## src/rtl/mem_port_arbiter.sv

```systemverilog
// Arbitrates one single-port memory between instruction fetch and load/store.
// One access in flight; data returned with a one-cycle valid pulse.
module mem_port_arbiter #(
    parameter int TIMEOUT      = 16,
    parameter int MAX_D_STREAK = 4
) (
    input  logic        clk,
    input  logic        rst_ni,

    input  logic        imem_rd_en_i,
    input  logic [31:0] imem_addr_i,
    output logic [31:0] imem_data_o,
    output logic        imem_valid_o,
    output logic        imem_stall_o,

    input  logic        dmem_rd_en_i,
    input  logic        dmem_wr_en_i,
    input  logic [31:0] dmem_addr_i,
    input  logic [31:0] dmem_wdata_i,
    input  logic [1:0]  dmem_size_i,
    input  logic        dmem_sign_i,
    output logic [31:0] dmem_data_o,
    output logic        dmem_valid_o,
    output logic        dmem_stall_o,

    output logic        err_o,

    output logic        mem_req_o,
    output logic        mem_we_o,
    output logic [31:0] mem_addr_o,
    output logic [31:0] mem_wdata_o,
    output logic [1:0]  mem_size_o,
    output logic        mem_sign_o,
    input  logic [31:0] mem_rdata_i,
    input  logic        mem_ready_i,

    output logic [1:0]  dbg_state
);

    // Handshake: requesters hold a level request until their one-cycle valid;
    // the memory side holds mem_req_o with stable fields until mem_ready_i.

    localparam int SW = $clog2(MAX_D_STREAK + 1);
    localparam int WW = $clog2(TIMEOUT);
    localparam logic [SW-1:0] STREAK_MAX = SW'(MAX_D_STREAK);
    localparam logic [WW-1:0] WDOG_LAST  = WW'(TIMEOUT - 1);

    typedef enum logic [1:0] {
        IDLE = 2'd0,
        BUSY = 2'd1,
        RESP = 2'd2
    } state_t;

    state_t state_q, state_d;

    logic          d_req;
    logic          grant_d, grant_i;
    logic          done, timed_out;

    logic [SW-1:0] streak_q;
    logic [WW-1:0] wdog_q;
    logic          owner_d_q;
    logic          err_q;
    logic [31:0]   addr_q;
    logic [31:0]   wdata_q;
    logic [1:0]    size_q;
    logic          sign_q;
    logic          we_q;
    logic [31:0]   imem_data_q;
    logic [31:0]   dmem_data_q;

    assign d_req     = dmem_rd_en_i | dmem_wr_en_i;
    assign done      = (state_q == BUSY) && (mem_ready_i || (wdog_q == WDOG_LAST));
    assign timed_out = (state_q == BUSY) && !mem_ready_i && (wdog_q == WDOG_LAST);

    always_ff @(posedge clk or negedge rst_ni) begin
        if (!rst_ni) state_q <= IDLE;
        else         state_q <= state_d;
    end

    // Data wins unless fetch is waiting and data already had its full streak.
    always_comb begin
        state_d = state_q;
        grant_d = 1'b0;
        grant_i = 1'b0;
        case (state_q)
            IDLE: begin
                if (d_req && !(imem_rd_en_i && (streak_q == STREAK_MAX))) begin
                    grant_d = 1'b1;
                    state_d = BUSY;
                end else if (imem_rd_en_i) begin
                    grant_i = 1'b1;
                    state_d = BUSY;
                end
            end
            BUSY:    if (done) state_d = RESP;
            RESP:    state_d = IDLE;
            default: state_d = IDLE;
        endcase
    end

    always_ff @(posedge clk or negedge rst_ni) begin
        if (!rst_ni) begin
            streak_q    <= '0;
            wdog_q      <= '0;
            owner_d_q   <= 1'b0;
            err_q       <= 1'b0;
            addr_q      <= '0;
            wdata_q     <= '0;
            size_q      <= '0;
            sign_q      <= 1'b0;
            we_q        <= 1'b0;
            imem_data_q <= '0;
            dmem_data_q <= '0;
        end else begin
            if (grant_d) begin
                owner_d_q <= 1'b1;
                wdog_q    <= '0;
                err_q     <= 1'b0;
                addr_q    <= dmem_addr_i;
                wdata_q   <= dmem_wdata_i;
                size_q    <= dmem_size_i;
                sign_q    <= dmem_sign_i;
                we_q      <= dmem_wr_en_i;
                if (!imem_rd_en_i)                streak_q <= '0;
                else if (streak_q != STREAK_MAX)  streak_q <= streak_q + SW'(1);
            end else if (grant_i) begin
                owner_d_q <= 1'b0;
                wdog_q    <= '0;
                err_q     <= 1'b0;
                addr_q    <= imem_addr_i;
                wdata_q   <= '0;
                size_q    <= 2'b10;
                sign_q    <= 1'b0;
                we_q      <= 1'b0;
                streak_q  <= '0;
            end

            if ((state_q == BUSY) && !done) wdog_q <= wdog_q + WW'(1);
            if (timed_out)                  err_q  <= 1'b1;

            // An aborted read returns zero; stores never touch load data.
            if (done && !we_q) begin
                if (owner_d_q) dmem_data_q <= mem_ready_i ? mem_rdata_i : '0;
                else           imem_data_q <= mem_ready_i ? mem_rdata_i : '0;
            end
        end
    end

    assign imem_valid_o = (state_q == RESP) && !owner_d_q;
    assign dmem_valid_o = (state_q == RESP) &&  owner_d_q;
    assign err_o        = (state_q == RESP) &&  err_q;
    assign imem_data_o  = imem_data_q;
    assign dmem_data_o  = dmem_data_q;
    assign imem_stall_o = imem_rd_en_i & ~imem_valid_o;
    assign dmem_stall_o = d_req & ~dmem_valid_o;

    assign mem_req_o    = (state_q == BUSY);
    assign mem_we_o     = we_q;
    assign mem_addr_o   = addr_q;
    assign mem_wdata_o  = wdata_q;
    assign mem_size_o   = size_q;
    assign mem_sign_o   = sign_q;

    assign dbg_state    = state_q;

endmodule

```

## config.mk

```make
export PLATFORM = asap7
export DESIGN_NAME = mem_port_arbiter
export DESIGN_NICKNAME = d
export VERILOG_FILES = /design/src/rtl/mem_port_arbiter.sv
export SDC_FILE = /design/constraint.sdc
export NUM_CORES = 1
export LEC_CHECK = 0
export BUFFER_PORTS_ARGS = -buffer_cell BUFx2_ASAP7_75t_R
export CORE_ASPECT_RATIO = 1.5
export CORE_MARGIN = 1
export CORE_UTILIZATION = 53
export CORNER = WC
export CTS_BUF_LIST = BUFx4_ASAP7_75t_R
export DETAILED_ROUTE_END_ITERATION = 8
export PLACE_DENSITY = 0.89
export SYNTH_ARGS = -nofsm -noshare
export SYNTH_HDL_FRONTEND = slang
export SYNTH_SLANG_ARGS = --single-unit
export TNS_END_PERCENT = 30
```

## constraint.sdc

```tcl
# times in ps, capacitances in fF
create_clock -name clk -period 502 [get_ports clk]
set_clock_uncertainty 20 [all_clocks]
set_input_delay 150.6 -clock clk [delete_from_list [all_inputs] [get_ports clk]]
set_output_delay 150.6 -clock clk [all_outputs]
set_load 0.5 [all_outputs]
```

==> qor_table.md, run 1 <==
| Quantity | Value |
| --- | --- |
| Stages on worst setup path | 4 |
| Fraction of final layout cells with drive strength greater than 1 | 0.369 |
| Yosys warnings | 1 |
| Worst IR Drop VDD | 3.76 mV |
| Number of placed I/O pins | 277 |
| Worst setup path category | flip-flop to primary output |
| Std cell rows | 63 |
| Outcome | finished with violations |
| Cell seen most often among critical-path stages | BUFx3_ASAP7_75t_R |
| Highest clock rate | 1.93 GHz |
| Number of distinct standard cells referenced by the synthesized netlist | 31 |
| Clk Tree Root Cell | BUFx4_ASAP7_75t_R |
| Drt first-iter violations | 141 |
| Setup slack on the worst flop-to-flop path | 21 ps |
| GRT Residual Overflow | 0 |
| Critical path endpoint category | primary output |
| Maximum number of pins on one net before global-route repair | 66 |
| PnR worst setup slack | -15.2 ps |
| Unrepaired setup endpoints after global routing | yes |
| Depth of the most critical reg-to-reg path | 7 |
| Number of CTS-inserted buffers | 17 |
| GRT Resource Usage Total | 0.115 |
| Share of the core filled with cells | 0.707 |
| Leakage power of the design | 1200 nW |
| Cell type of the slowest stage on the worst timing path | DFFASRHQNx1_ASAP7_75t_R |
| Horizontal extent of the die | 13.4 um |
| Number of buffers between clock root and the deepest sink | 2 |
| Max Slew Vio Count | 0 |
| Total Routed Length | 2390 um |
| Number of search-and-repair iterations in the first detailed-routing pass | 4 |
| Antenna diode count | 0 |
| Area used by sequential logic in the layout | 54.2 sq um |
| Required @ worst endpoint | 331 ps |
| Sequential share of the synthesized area | 0.524 |
| DRC Markers | 0 |
| Most instantiated flip-flop cell in the synthesis netlist | DFFASRHQNx1_ASAP7_75t_R |
| Slew at the pin with the worst max-slew slack | 234 ps |
| Via count of the first global-routing pass | 7738 |
| WL M4 | 290 um |
| Antenna-violating nets left | 0 |
| Initial standard-cell utilization of the core | 0.536 |
| Avg Vias per Cell | 6.32 |
| Final estimated routing congestion in global placement | 0.571 |
| Pre-CTS setup slack | 17.6 ps |
| DR vias | 8005 |
| Sequence of cells on the critical path | INVx2 -> BUFx3 -> AND3x1 -> BUFx3 |
| Number of failing setup endpoints in the final timing report | 6 |
| Total die area | 256 sq um |
| Synthesized area per cell | 0.146 sq um |
| Global-route wire length before repair | 3750 um |
| CTS tree | done |
| Routed length per instance | 1.89 um |
| Number of filler cells placed in the layout | 946 |
| M3 wire len | 1200 um |
| Number of hold buffers added after CTS | 0 |
| Number of input and output port buffers inserted | 276 |
| Crit path DAT | 347 ps |
| Layout net count | 1265 |
| Multi-input logic area | 37.4 sq um |
| Hold Path Class | primary input to async pin |
| Clock latency at the later pin of the worst-skew pair | 112 ps |
| Summed negative setup slack over all endpoints | -52.6 ps |
| PD cells | 9450 nW/um^2 |
| Layout overhead on the synthesized area | 31.8% |
| Post-DP HPWL | 1850 um |
| H-Tree Depth | 4 |
| CP peak stage delay | 108 ps |
| Max-capacitance violation count | 0 |
| Violated checks | setup timing |
| Final critical path time including I/O delays and setup | 517 ps |
| Critical path launch point type | flip-flop |
| Final critical-path share of the clock period | 1.03 |
| Die height | 19.1 um |
| CTS clock-pin slew for the worst setup and hold paths | 40 ps |
| M2 routed wirelength after detailed routing | 706 um |
| Core region area | 193 sq um |
| Async S/R FF share, synth | 1.00 |
| Normalized max-slew margin | 0.270 |
| Mapped cell area | 103 sq um |
| Total clock sinks | 143 |
| Number of cells produced by synthesis | 710 |
| Category of cells accounting for the largest share of critical-path delay | flip-flops |
| CP bufs+invs | 3 |
| Synthesis-stage register bit count | 143 |
| Worst-path maximum fanout | 3 |
| Final hold vios | 0 |
==> path summary, 6_finish.rpt <==
check,end,startpoint
worst min-delay path,imem_data_o[6]$_DFFE_PN0P_,rst_ni
min in group clk,mem_wdata_o[6]$_DFFE_PN0P_,dmem_wdata_i[6]
max in group asynchronous,imem_data_o[0]$_DFFE_PN0P_,rst_ni
worst min register to register,mem_size_o[1]$_DFFE_PN0P_,mem_size_o[1]$_DFFE_PN0P_
worst max-delay path,dmem_valid_o,dbg_state[1]$_DFFE_PN0P_
worst max register to register,mem_addr_o[4]$_DFFE_PN0P_,dbg_state[0]$_DFFE_PN0P_
==> state kept, by name (all words and copies together), names as in the netlist <==
signal       flops
mem_we_o         1
dmem_data_o     32
mem_wdata_o     32
err_q            1
streak_q         3
owner_d_q        1
mem_addr_o      32
wdog_q           4
dbg_state        2
mem_size_o       2
imem_data_o     32
mem_sign_o       1
==> where the power goes <==
| group | switching, mW | leakage (nW) | internal [mW] | total [mW] |
|---|---|---|---|---|
| Sequential | 0.0533 | 332 | 0.432 | 0.486 |
| Combinational | 0.313 | 817 | 0.323 | 0.636 |
| Clock | 0.106 | 50.6 | 0.0606 | 0.167 |
==> cell type report <==
type | count | area share
multi-input combinational | 340 | 0.274
timing repair buffer | 309 | 0.173
inverter | 174 | 0.0560
tap | 126 | 0.0269
sequential | 143 | 0.398
tie | 143 | 0.0459
clock inverter | 15 | 0.0132
clock buffer | 17 | 0.0127
==> placed cells by master (no fill, tap or decap), types with 2 or more instances in the layout <==
cell type / instances
BUFx2_ASAP7_75t_R: 280
BUFx5_ASAP7_75t_R: 6
NAND2x1_ASAP7_75t_R: 35
OA21x2_ASAP7_75t_R: 2
CKINVDCx5p33_ASAP7_75t_R: 2
BUFx6f_ASAP7_75t_R: 9
NAND2x2_ASAP7_75t_R: 3
INVx4_ASAP7_75t_R: 4
BUFx4_ASAP7_75t_R: 17
BUFx3_ASAP7_75t_R: 14
INVx1_ASAP7_75t_R: 172
AND2x2_ASAP7_75t_R: 36
NOR2x1_ASAP7_75t_R: 33
INVx3_ASAP7_75t_R: 3
AO22x1_ASAP7_75t_R: 35
OR3x1_ASAP7_75t_R: 5
AND3x1_ASAP7_75t_R: 7
DFFASRHQNx1_ASAP7_75t_R: 143
INVx6_ASAP7_75t_R: 4
AND4x1_ASAP7_75t_R: 64
TIEHIx1_ASAP7_75t_R: 143
OA31x2_ASAP7_75t_R: 33
INVx2_ASAP7_75t_R: 4
OAI21x1_ASAP7_75t_R: 4
AO21x1_ASAP7_75t_R: 71
==> cell usage after synthesis, drive strengths merged (2+ instances only) <==
cell type	instances	share of area
AO22	35	0.044
INV	174	0.074
NOR2	33	0.028
AND2	36	0.030
AND4	64	0.063
OAI21	4	0.0045
OA31	33	0.070
OA21	2	0.0020
AO21	71	0.060
BUF	52	0.041
OR3	5	0.0042
AND3	7	0.0059
NAND2	38	0.033
DFFASRHQN	143	0.52
==> metal layers <==
layer	GRT usage	part of all wire	up-vias
M1	-	-	2980
M4	0.0461	0.12	183
M5	0.0607	0.082	0
M2	0.226	0.30	4209
M6	0	0	0
M7	0	0	-
M3	0.236	0.50	633
==> kinds of logic (layout without fill, tap and decap cells) <==
kind of cell | after synthesis | count (layout) | synth area share
xor gates and xnor gates | 1 | 1 | 0.00155
and+or+nand+nor | 187 | 187 | 0.169
buffers and inverters | 226 | 515 | 0.114
DFF | 143 | 143 | 0.524
AOI/OAI and AO/OA | 152 | 152 | 0.190
other | 1 | 143 | 0.000423
==> repair_timing <==
action                     4_1_cts  5_1_grt
gates cloned                     0        0
setup buffers                    9        0
setup endpoints to repair        7        7
pin swaps                        0        0
resized for setup               10        1
==> stage by stage <==
step	instance area [sq um]	hold WS, ps	std cells	power [mW]
finish	136	17.1	1267	1.29
global route	136	11.5	1267	1.34
CTS	136	22.2	1267	1.29
detailed placement	132	64.4	1226	1.12
global placement	132	63.3	1226	1.11
floorplan	110	60.3	852	0.918
Note: power is estimated with default switching activity, not from simulation.
==> inputs of run 2 (changes only) <==
- CORE_UTILIZATION: 53 -> 57
- PLACE_DENSITY: 0.89 -> 0.94
- clock period: 502 -> 641 ps (I/O delays scaled with it)
==> run 2 against run 1 <==
Effect of this change:
- the flow now finishes without violations
- clock-buffer cell count unchanged
- combinational power decreased by 25%
- clock power decreased by 22%
- routed wire length increased by 0.38%
- final cell count decreased by 2.1%
- flip-flop and latch count unchanged
- highest routed layer unchanged
==> qor_table.md, run 2 (synthesis results as in run 1) <==
| Quantity | Value |
| --- | --- |
| Outcome | completed |
| Slew at the pin with the worst max-slew slack | 273 ps |
| Worst Hold Margin | 62.4 ps |
| Internal power | 623 uW |
| Max Slew Vio Count | 0 |
| Number of buffers between clock root and the deepest sink | 2 |
| Clock latency at the later pin of the worst-skew pair | 108 ps |
| Worst IR Drop VDD | 4.18 mV |
| Avg Vias per Cell | 6.44 |
| Number of placed I/O pins | 277 |
| Share of the core filled with cells | 0.755 |
| Cell type of the slowest stage on the worst timing path | DFFASRHQNx1_ASAP7_75t_R |
| Number of hold buffers added after CTS | 0 |
| Most common cell after layout, fill and taps aside | BUFx2_ASAP7_75t_R |
| Final critical-path share of the clock period | 0.942 |
| Resize count post-CTS | 0 |
| Worst setup path category | flip-flop to primary output |
| Std cell rows | 60 |
| Worst Setup SP | dbg_state[0]$_DFFE_PN0P_ |
| PD cells | 7400 nW/um^2 |
| Endpoint of the worst register-to-register path | mem_addr_o[30]$_DFFE_PN0P_ |
| Via count of the first global-routing pass | 7619 |
| Die height | 18.5 um |
| Reg-to-Reg Start | dbg_state[0]$_DFFE_PN0P_ |
| Layout overhead on the synthesized area | 29.6% |
| Total Routed Length | 2400 um |
| Maximum number of pins on one net before global-route repair | 85 |
| Crit path DAT | 392 ps |
| PnR worst setup slack | 37.0 ps |
| GRT Residual Overflow | 0 |
| Global-route wire length before repair | 3730 um |
| Fraction of final layout cells with drive strength greater than 1 | 0.355 |
| Depth of the most critical reg-to-reg path | 5 |
| Sequence of cells on the critical path | NAND2x1 -> OA21x2 -> BUFx2 |
| Fraction of power spent switching nets | 0.370 |
| CTS tree | done |
| CP peak stage delay | 150 ps |
| DR vias | 7983 |
| Normalized max-slew margin | 0.146 |
| Final critical path time including I/O delays and setup | 604 ps |
| Number of search-and-repair iterations in the first detailed-routing pass | 4 |
| Leakage power of the design | 1150 nW |
| Max-capacitance violation count | 0 |
| Number of buffers added for setup after CTS | 0 |
| Critical path endpoint category | primary output |
| CTS clock-pin slew for the worst setup and hold paths | 43 ps |
| Critical path launch point type | flip-flop |
| Antenna-violating nets left | 0 |
| Unrepaired setup endpoints after global routing | no |
| Summed negative setup slack over all endpoints | 0 ps |
| Total die area | 240 sq um |
| Routed length per instance | 1.94 um |
| Layout net count | 1244 |
| Setup slack on the worst flop-to-flop path | 129 ps |
| Number of filler cells placed in the layout | 817 |
| Total clock sinks | 143 |
| Horizontal extent of the die | 13.0 um |
| Comb pwr share | 0.480 |
| Antenna diode count | 0 |
| Pre-CTS setup slack | 84.3 ps |
| Commonest non-fill, non-tap cells in the layout | BUFx2_ASAP7_75t_R (278), INVx1_ASAP7_75t_R (173), DFFASRHQNx1_ASAP7_75t_R (143), TIEHIx1_ASAP7_75t_R (143), AO21x1_ASAP7_75t_R (71) |
| DRC Markers | 0 |
| Hold Path Class | primary input to async pin |
| Number of CTS-inserted buffers | 17 |
| Clk Tree Root Cell | BUFx4_ASAP7_75t_R |
| H-Tree Depth | 4 |
| Highest clock rate | 1.66 GHz |
| Multi-input logic area | 37.3 sq um |
| Capturing instance or port of the critical path | imem_stall_o |
| Drt first-iter violations | 238 |
| Final estimated routing congestion in global placement | 0.572 |
| Number of input and output port buffers inserted | 276 |
| Initial standard-cell utilization of the core | 0.582 |
| Reported net switching power | 367 uW |
| Final hold vios | 0 |
| Core region area | 178 sq um |
| Area used by sequential logic in the layout | 54.2 sq um |
| Clock share of power | 0.133 |
| Sequential cell fraction of total power | 0.388 |
| Number of failing setup endpoints in the final timing report | 0 |
| Worst-path maximum fanout | 10 |
| Required @ worst endpoint | 429 ps |
| GRT Resource Usage Total | 0.121 |
| Post-DP HPWL | 1860 um |
## run 2: cell count changes in the layout (fill, tap and decap cells not counted), moves of 2 or more
cell	change
BUFx3_ASAP7_75t_R	-11
BUFx5_ASAP7_75t_R	-5
INVx5_ASAP7_75t_R	+4
BUFx6f_ASAP7_75t_R	-3
BUFx2_ASAP7_75t_R	-2
INVx4_ASAP7_75t_R	-2
INVx6_ASAP7_75t_R	-2
## run 2: area by class of cell
class / count / share of cell area
sequential: 143 / 0.405
multi-input combinational: 340 / 0.279
timing repair buffer: 288 / 0.161
inverter: 174 / 0.0569
tie: 143 / 0.0467
tap: 120 / 0.0261
clock inverter: 15 / 0.0136
clock buffer: 17 / 0.0129
## run 2: worst min-delay path by stage
stage / end / cells after the start / slack (ps)
floorplan: mem_size_o[1]$_DFFE_PN0P_ / 1 / 60
global placement: mem_size_o[1]$_DFFE_PN0P_ / 1 / 64
detailed placement: wdog_q[3]$_DFFE_PN0P_ / 1 / 67
CTS: wdog_q[3]$_DFFE_PN0P_ / 1 / 66
global route: dmem_data_o[9]$_DFFE_PN0P_ / 1 / 61
finish: dmem_data_o[9]$_DFFE_PN0P_ / 1 / 62
## run 2: per-stage QoR
stage	power (mW)	cells	area, sq um
2_1_floorplan	0.719	852	110
3_3_place_gp	0.855	1208	130
3_5_place_dp	0.865	1208	130
4_1_cts	0.994	1240	134
5_1_grt	1.03	1240	134
6_report	0.991	1240	134
## run 2: critical path, delay by kind of cell (launching register included)
| family | cells | cell delay, ps |
|---|---|---|
| AND/OR/NAND/NOR | 1 | 61 |
| buffers and inverters | 1 | 27 |
| AO/OA/AOI/OAI | 1 | 46 |
| flip-flops | 1 | 150 |
## run 2: layer usage
metal	up-vias	global-route usage	wire length, um
M6	0	0	0
M4	173	0.0420	292
M5	0	0.0591	180
M7	-	0	0
M1	2938	-	-
M3	696	0.253	1240
M2	4176	0.242	686
## run 2: power by group through the flow
stage,clock network (mW),logic [mW],registers [mW]
after floorplan,0,0.339,0.380
after global placement,0,0.467,0.388
after detailed placement,0,0.476,0.389
after CTS,0.133,0.477,0.384
after global routing,0.139,0.500,0.389
final,0.131,0.476,0.384
==> inputs of run 3 (changes only) <==
- CORE_UTILIZATION: 57 -> 53
- PLACE_DENSITY: 0.94 -> 0.89
- clock period: 641 -> 560 ps (I/O delays scaled with it)
==> run 3 against run 2 <==
Effect of this change:
- clock-buffer cell count rose by 2
- setup slack got worse by 11 ps
- global-route usage fell by 0.53 points
==> qor_table.md, run 3 (synthesis results as in run 1) <==
| Quantity | Value |
| --- | --- |
| Horizontal extent of the die | 13.4 um |
| Normalized max-slew margin | 0.182 |
| Most crowded layer after global routing | M3 |
| Number of filler cells placed in the layout | 975 |
| DP Area | 132 sq um |
| GRT Residual Overflow | 0 |
| Slew at the pin with the worst max-slew slack | 262 ps |
| Summed negative setup slack over all endpoints | 0 ps |
| Routed length per instance | 1.90 um |
| Std cell rows | 63 |
| Unrepaired setup endpoints after global routing | no |
| Total clock sinks | 143 |
| Core region area | 193 sq um |
| Hold Path Class | primary input to async pin |
| Sequential cell fraction of total power | 0.385 |
| M3 usage | 0.248 |
| Leakage power of the design | 1180 nW |
| Number of placed I/O pins | 277 |
| Required @ worst endpoint | 372 ps |
| Fraction of power spent switching nets | 0.362 |
| CP peak stage delay | 121 ps |
| DR vias | 7915 |
| Layout net count | 1260 |
| Outcome | completed |
| Worst setup path category | flip-flop to primary output |
| Number of hold buffers added after CTS | 0 |
| Max-capacitance violation count | 0 |
| Comb pwr share | 0.492 |
| Final hold vios | 0 |
| CTS tree | done |
| Number of failing setup endpoints in the final timing report | 0 |
| Highest clock rate | 1.87 GHz |
| Category of cells accounting for the largest share of critical-path delay | flip-flops |
| Final estimated routing congestion in global placement | 0.564 |
| Number of input and output port buffers inserted | 276 |
| Clock share of power | 0.122 |
| Number of search-and-repair iterations in the first detailed-routing pass | 4 |
| Commonest non-fill, non-tap cells in the layout | BUFx2_ASAP7_75t_R (286), INVx1_ASAP7_75t_R (172), DFFASRHQNx1_ASAP7_75t_R (143), TIEHIx1_ASAP7_75t_R (143), AO21x1_ASAP7_75t_R (71) |
| Critical path endpoint category | primary output |
| GRT Resource Usage Total | 0.116 |
| Global-route wire length before repair | 3790 um |
| GR Layer Usage M2 | 0.225 |
| Die height | 19.1 um |
| Avg Vias per Cell | 6.27 |
| Worst-path maximum fanout | 5 |
| Pre-CTS setup slack | 28.0 ps |
| CTS clock-pin slew for the worst setup and hold paths | 34 ps |
| PD cells | 8420 nW/um^2 |
| Share of the core filled with cells | 0.699 |
| Layout overhead on the synthesized area | 30.5% |
| Reported net switching power | 411 uW |
| Clock latency at the later pin of the worst-skew pair | 112 ps |
| H-Tree Depth | 4 |
| Crit path DAT | 346 ps |
| Internal power | 723 uW |
| Maximum number of pins on one net before global-route repair | 89 |
| Number of buffers between clock root and the deepest sink | 2 |
| Initial standard-cell utilization of the core | 0.536 |
| Critical path launch point type | flip-flop |
| Cell type of the slowest stage on the worst timing path | DFFASRHQNx1_ASAP7_75t_R |
| Sequence of cells on the critical path | NAND2x1 -> OA21x2 -> BUFx2 |
| Most common cell after layout, fill and taps aside | BUFx2_ASAP7_75t_R |
| PnR worst setup slack | 26.3 ps |
| Antenna diode count | 0 |
| Number of CTS-inserted buffers | 17 |
| Clk Tree Root Cell | BUFx4_ASAP7_75t_R |
| DRC Markers | 0 |
| Total Routed Length | 2400 um |
| Total die area | 256 sq um |
| Antenna-violating nets left | 0 |
| Fraction of final layout cells with drive strength greater than 1 | 0.365 |
| Max Slew Vio Count | 0 |
| Via count of the first global-routing pass | 7611 |
| Fraction of M4 tracks used by global routing | 0.0400 |
| Worst IR Drop VDD | 3.02 mV |
| Number of cells in the design after placement | 1225 |
| Final critical path time including I/O delays and setup | 534 ps |
| Number of cells in the finished layout apart from fillers | 1262 |
| Post-DP HPWL | 1880 um |
| Drt first-iter violations | 121 |
| CP bufs+invs | 1 |
| Final critical-path share of the clock period | 0.953 |
| Total non-filler cell area in the finished layout | 135 sq um |
==> run 3: changes by cell type in the layout (fill, tap and decap cells not counted), moves of 2 or more <==
cell,previous run,this run
BUFx2_ASAP7_75t_R,278,286
BUFx6f_ASAP7_75t_R,6,9
INVx5_ASAP7_75t_R,4,1
BUFx3_ASAP7_75t_R,3,9
INVx2_ASAP7_75t_R,3,8
BUFx4_ASAP7_75t_R,17,19
INVx6_ASAP7_75t_R,2,0
==> run 3: power by group through the flow <==
| stage | Clock, mW | Combinational (mW) | Sequential [mW] |
|---|---|---|---|
| after floorplan | 0 | 0.388 | 0.435 |
| after global placement | 0 | 0.546 | 0.443 |
| after detailed placement | 0 | 0.554 | 0.445 |
| after CTS | 0.141 | 0.561 | 0.438 |
| after global routing | 0.148 | 0.589 | 0.443 |
| final | 0.139 | 0.559 | 0.437 |
==> run 3: metal layers <==
| metal | wire length (um) | vias up | part of all wire |
|---|---|---|---|
| M7 | 0 | - | 0 |
| M6 | 0 | 0 | 0 |
| M5 | 176 | 0 | 0.073 |
| M4 | 262 | 176 | 0.11 |
| M3 | 1250 | 616 | 0.52 |
| M2 | 710 | 4153 | 0.30 |
| M1 | - | 2970 | - |
==> run 3: final timing paths <==
kind	from	to	slack [ps]	depth (start not counted)
max in group asynchronous	rst_ni	streak_q[0]$_DFFE_PN0P_	289	2
max	dbg_state[0]$_DFFE_PN0P_	imem_stall_o	26	3
min in group clk	dmem_wdata_i[3]	mem_wdata_o[3]$_DFFE_PN0P_	60	2
min	rst_ni	dmem_data_o[10]$_DFFE_PN0P_	49	1
min reg2reg	err_q$_DFFE_PN0P_	err_q$_DFFE_PN0P_	67	1
max reg2reg	dbg_state[0]$_DFFE_PN0P_	mem_addr_o[2]$_DFFE_PN0P_	81	6
==> run 3: worst register-to-register path, delay by kind of cell (launching register included) <==
kind | cells | stage delay [ps]
compound gates | 3 | 175
buf+inv | 2 | 107
flops | 1 | 121
simple gates | 1 | 30
==> run 3: cell type report <==
cell class | count | area (sq um) | share of cell area
multi-input cells | 340 | 37.3 | 0.277
flip-flops and latches | 143 | 54.2 | 0.402
tie cells | 143 | 6.25 | 0.0464
clock inverters | 13 | 0.919 | 0.00681
repair buffers | 304 | 22.9 | 0.170
inverters | 174 | 7.64 | 0.0566
clock buffers | 19 | 1.94 | 0.0144
well taps | 126 | 3.67 | 0.0272
==> run 3: metrics by stage <==
stage / hold WS [ps] / power (mW)
finish: 48.7 / 1.14
global route: 48.2 / 1.18
CTS: 57.1 / 1.14
detailed placement: 66.7 / 0.999
global placement: 63.6 / 0.988
floorplan: 60.3 / 0.823
==> run 3: repair_timing <==
action,in CTS,in global routing
setup endpoints to repair,3,2
hold endpoints to repair,0,0
gates resized for setup,1,0
setup buffers,3,2
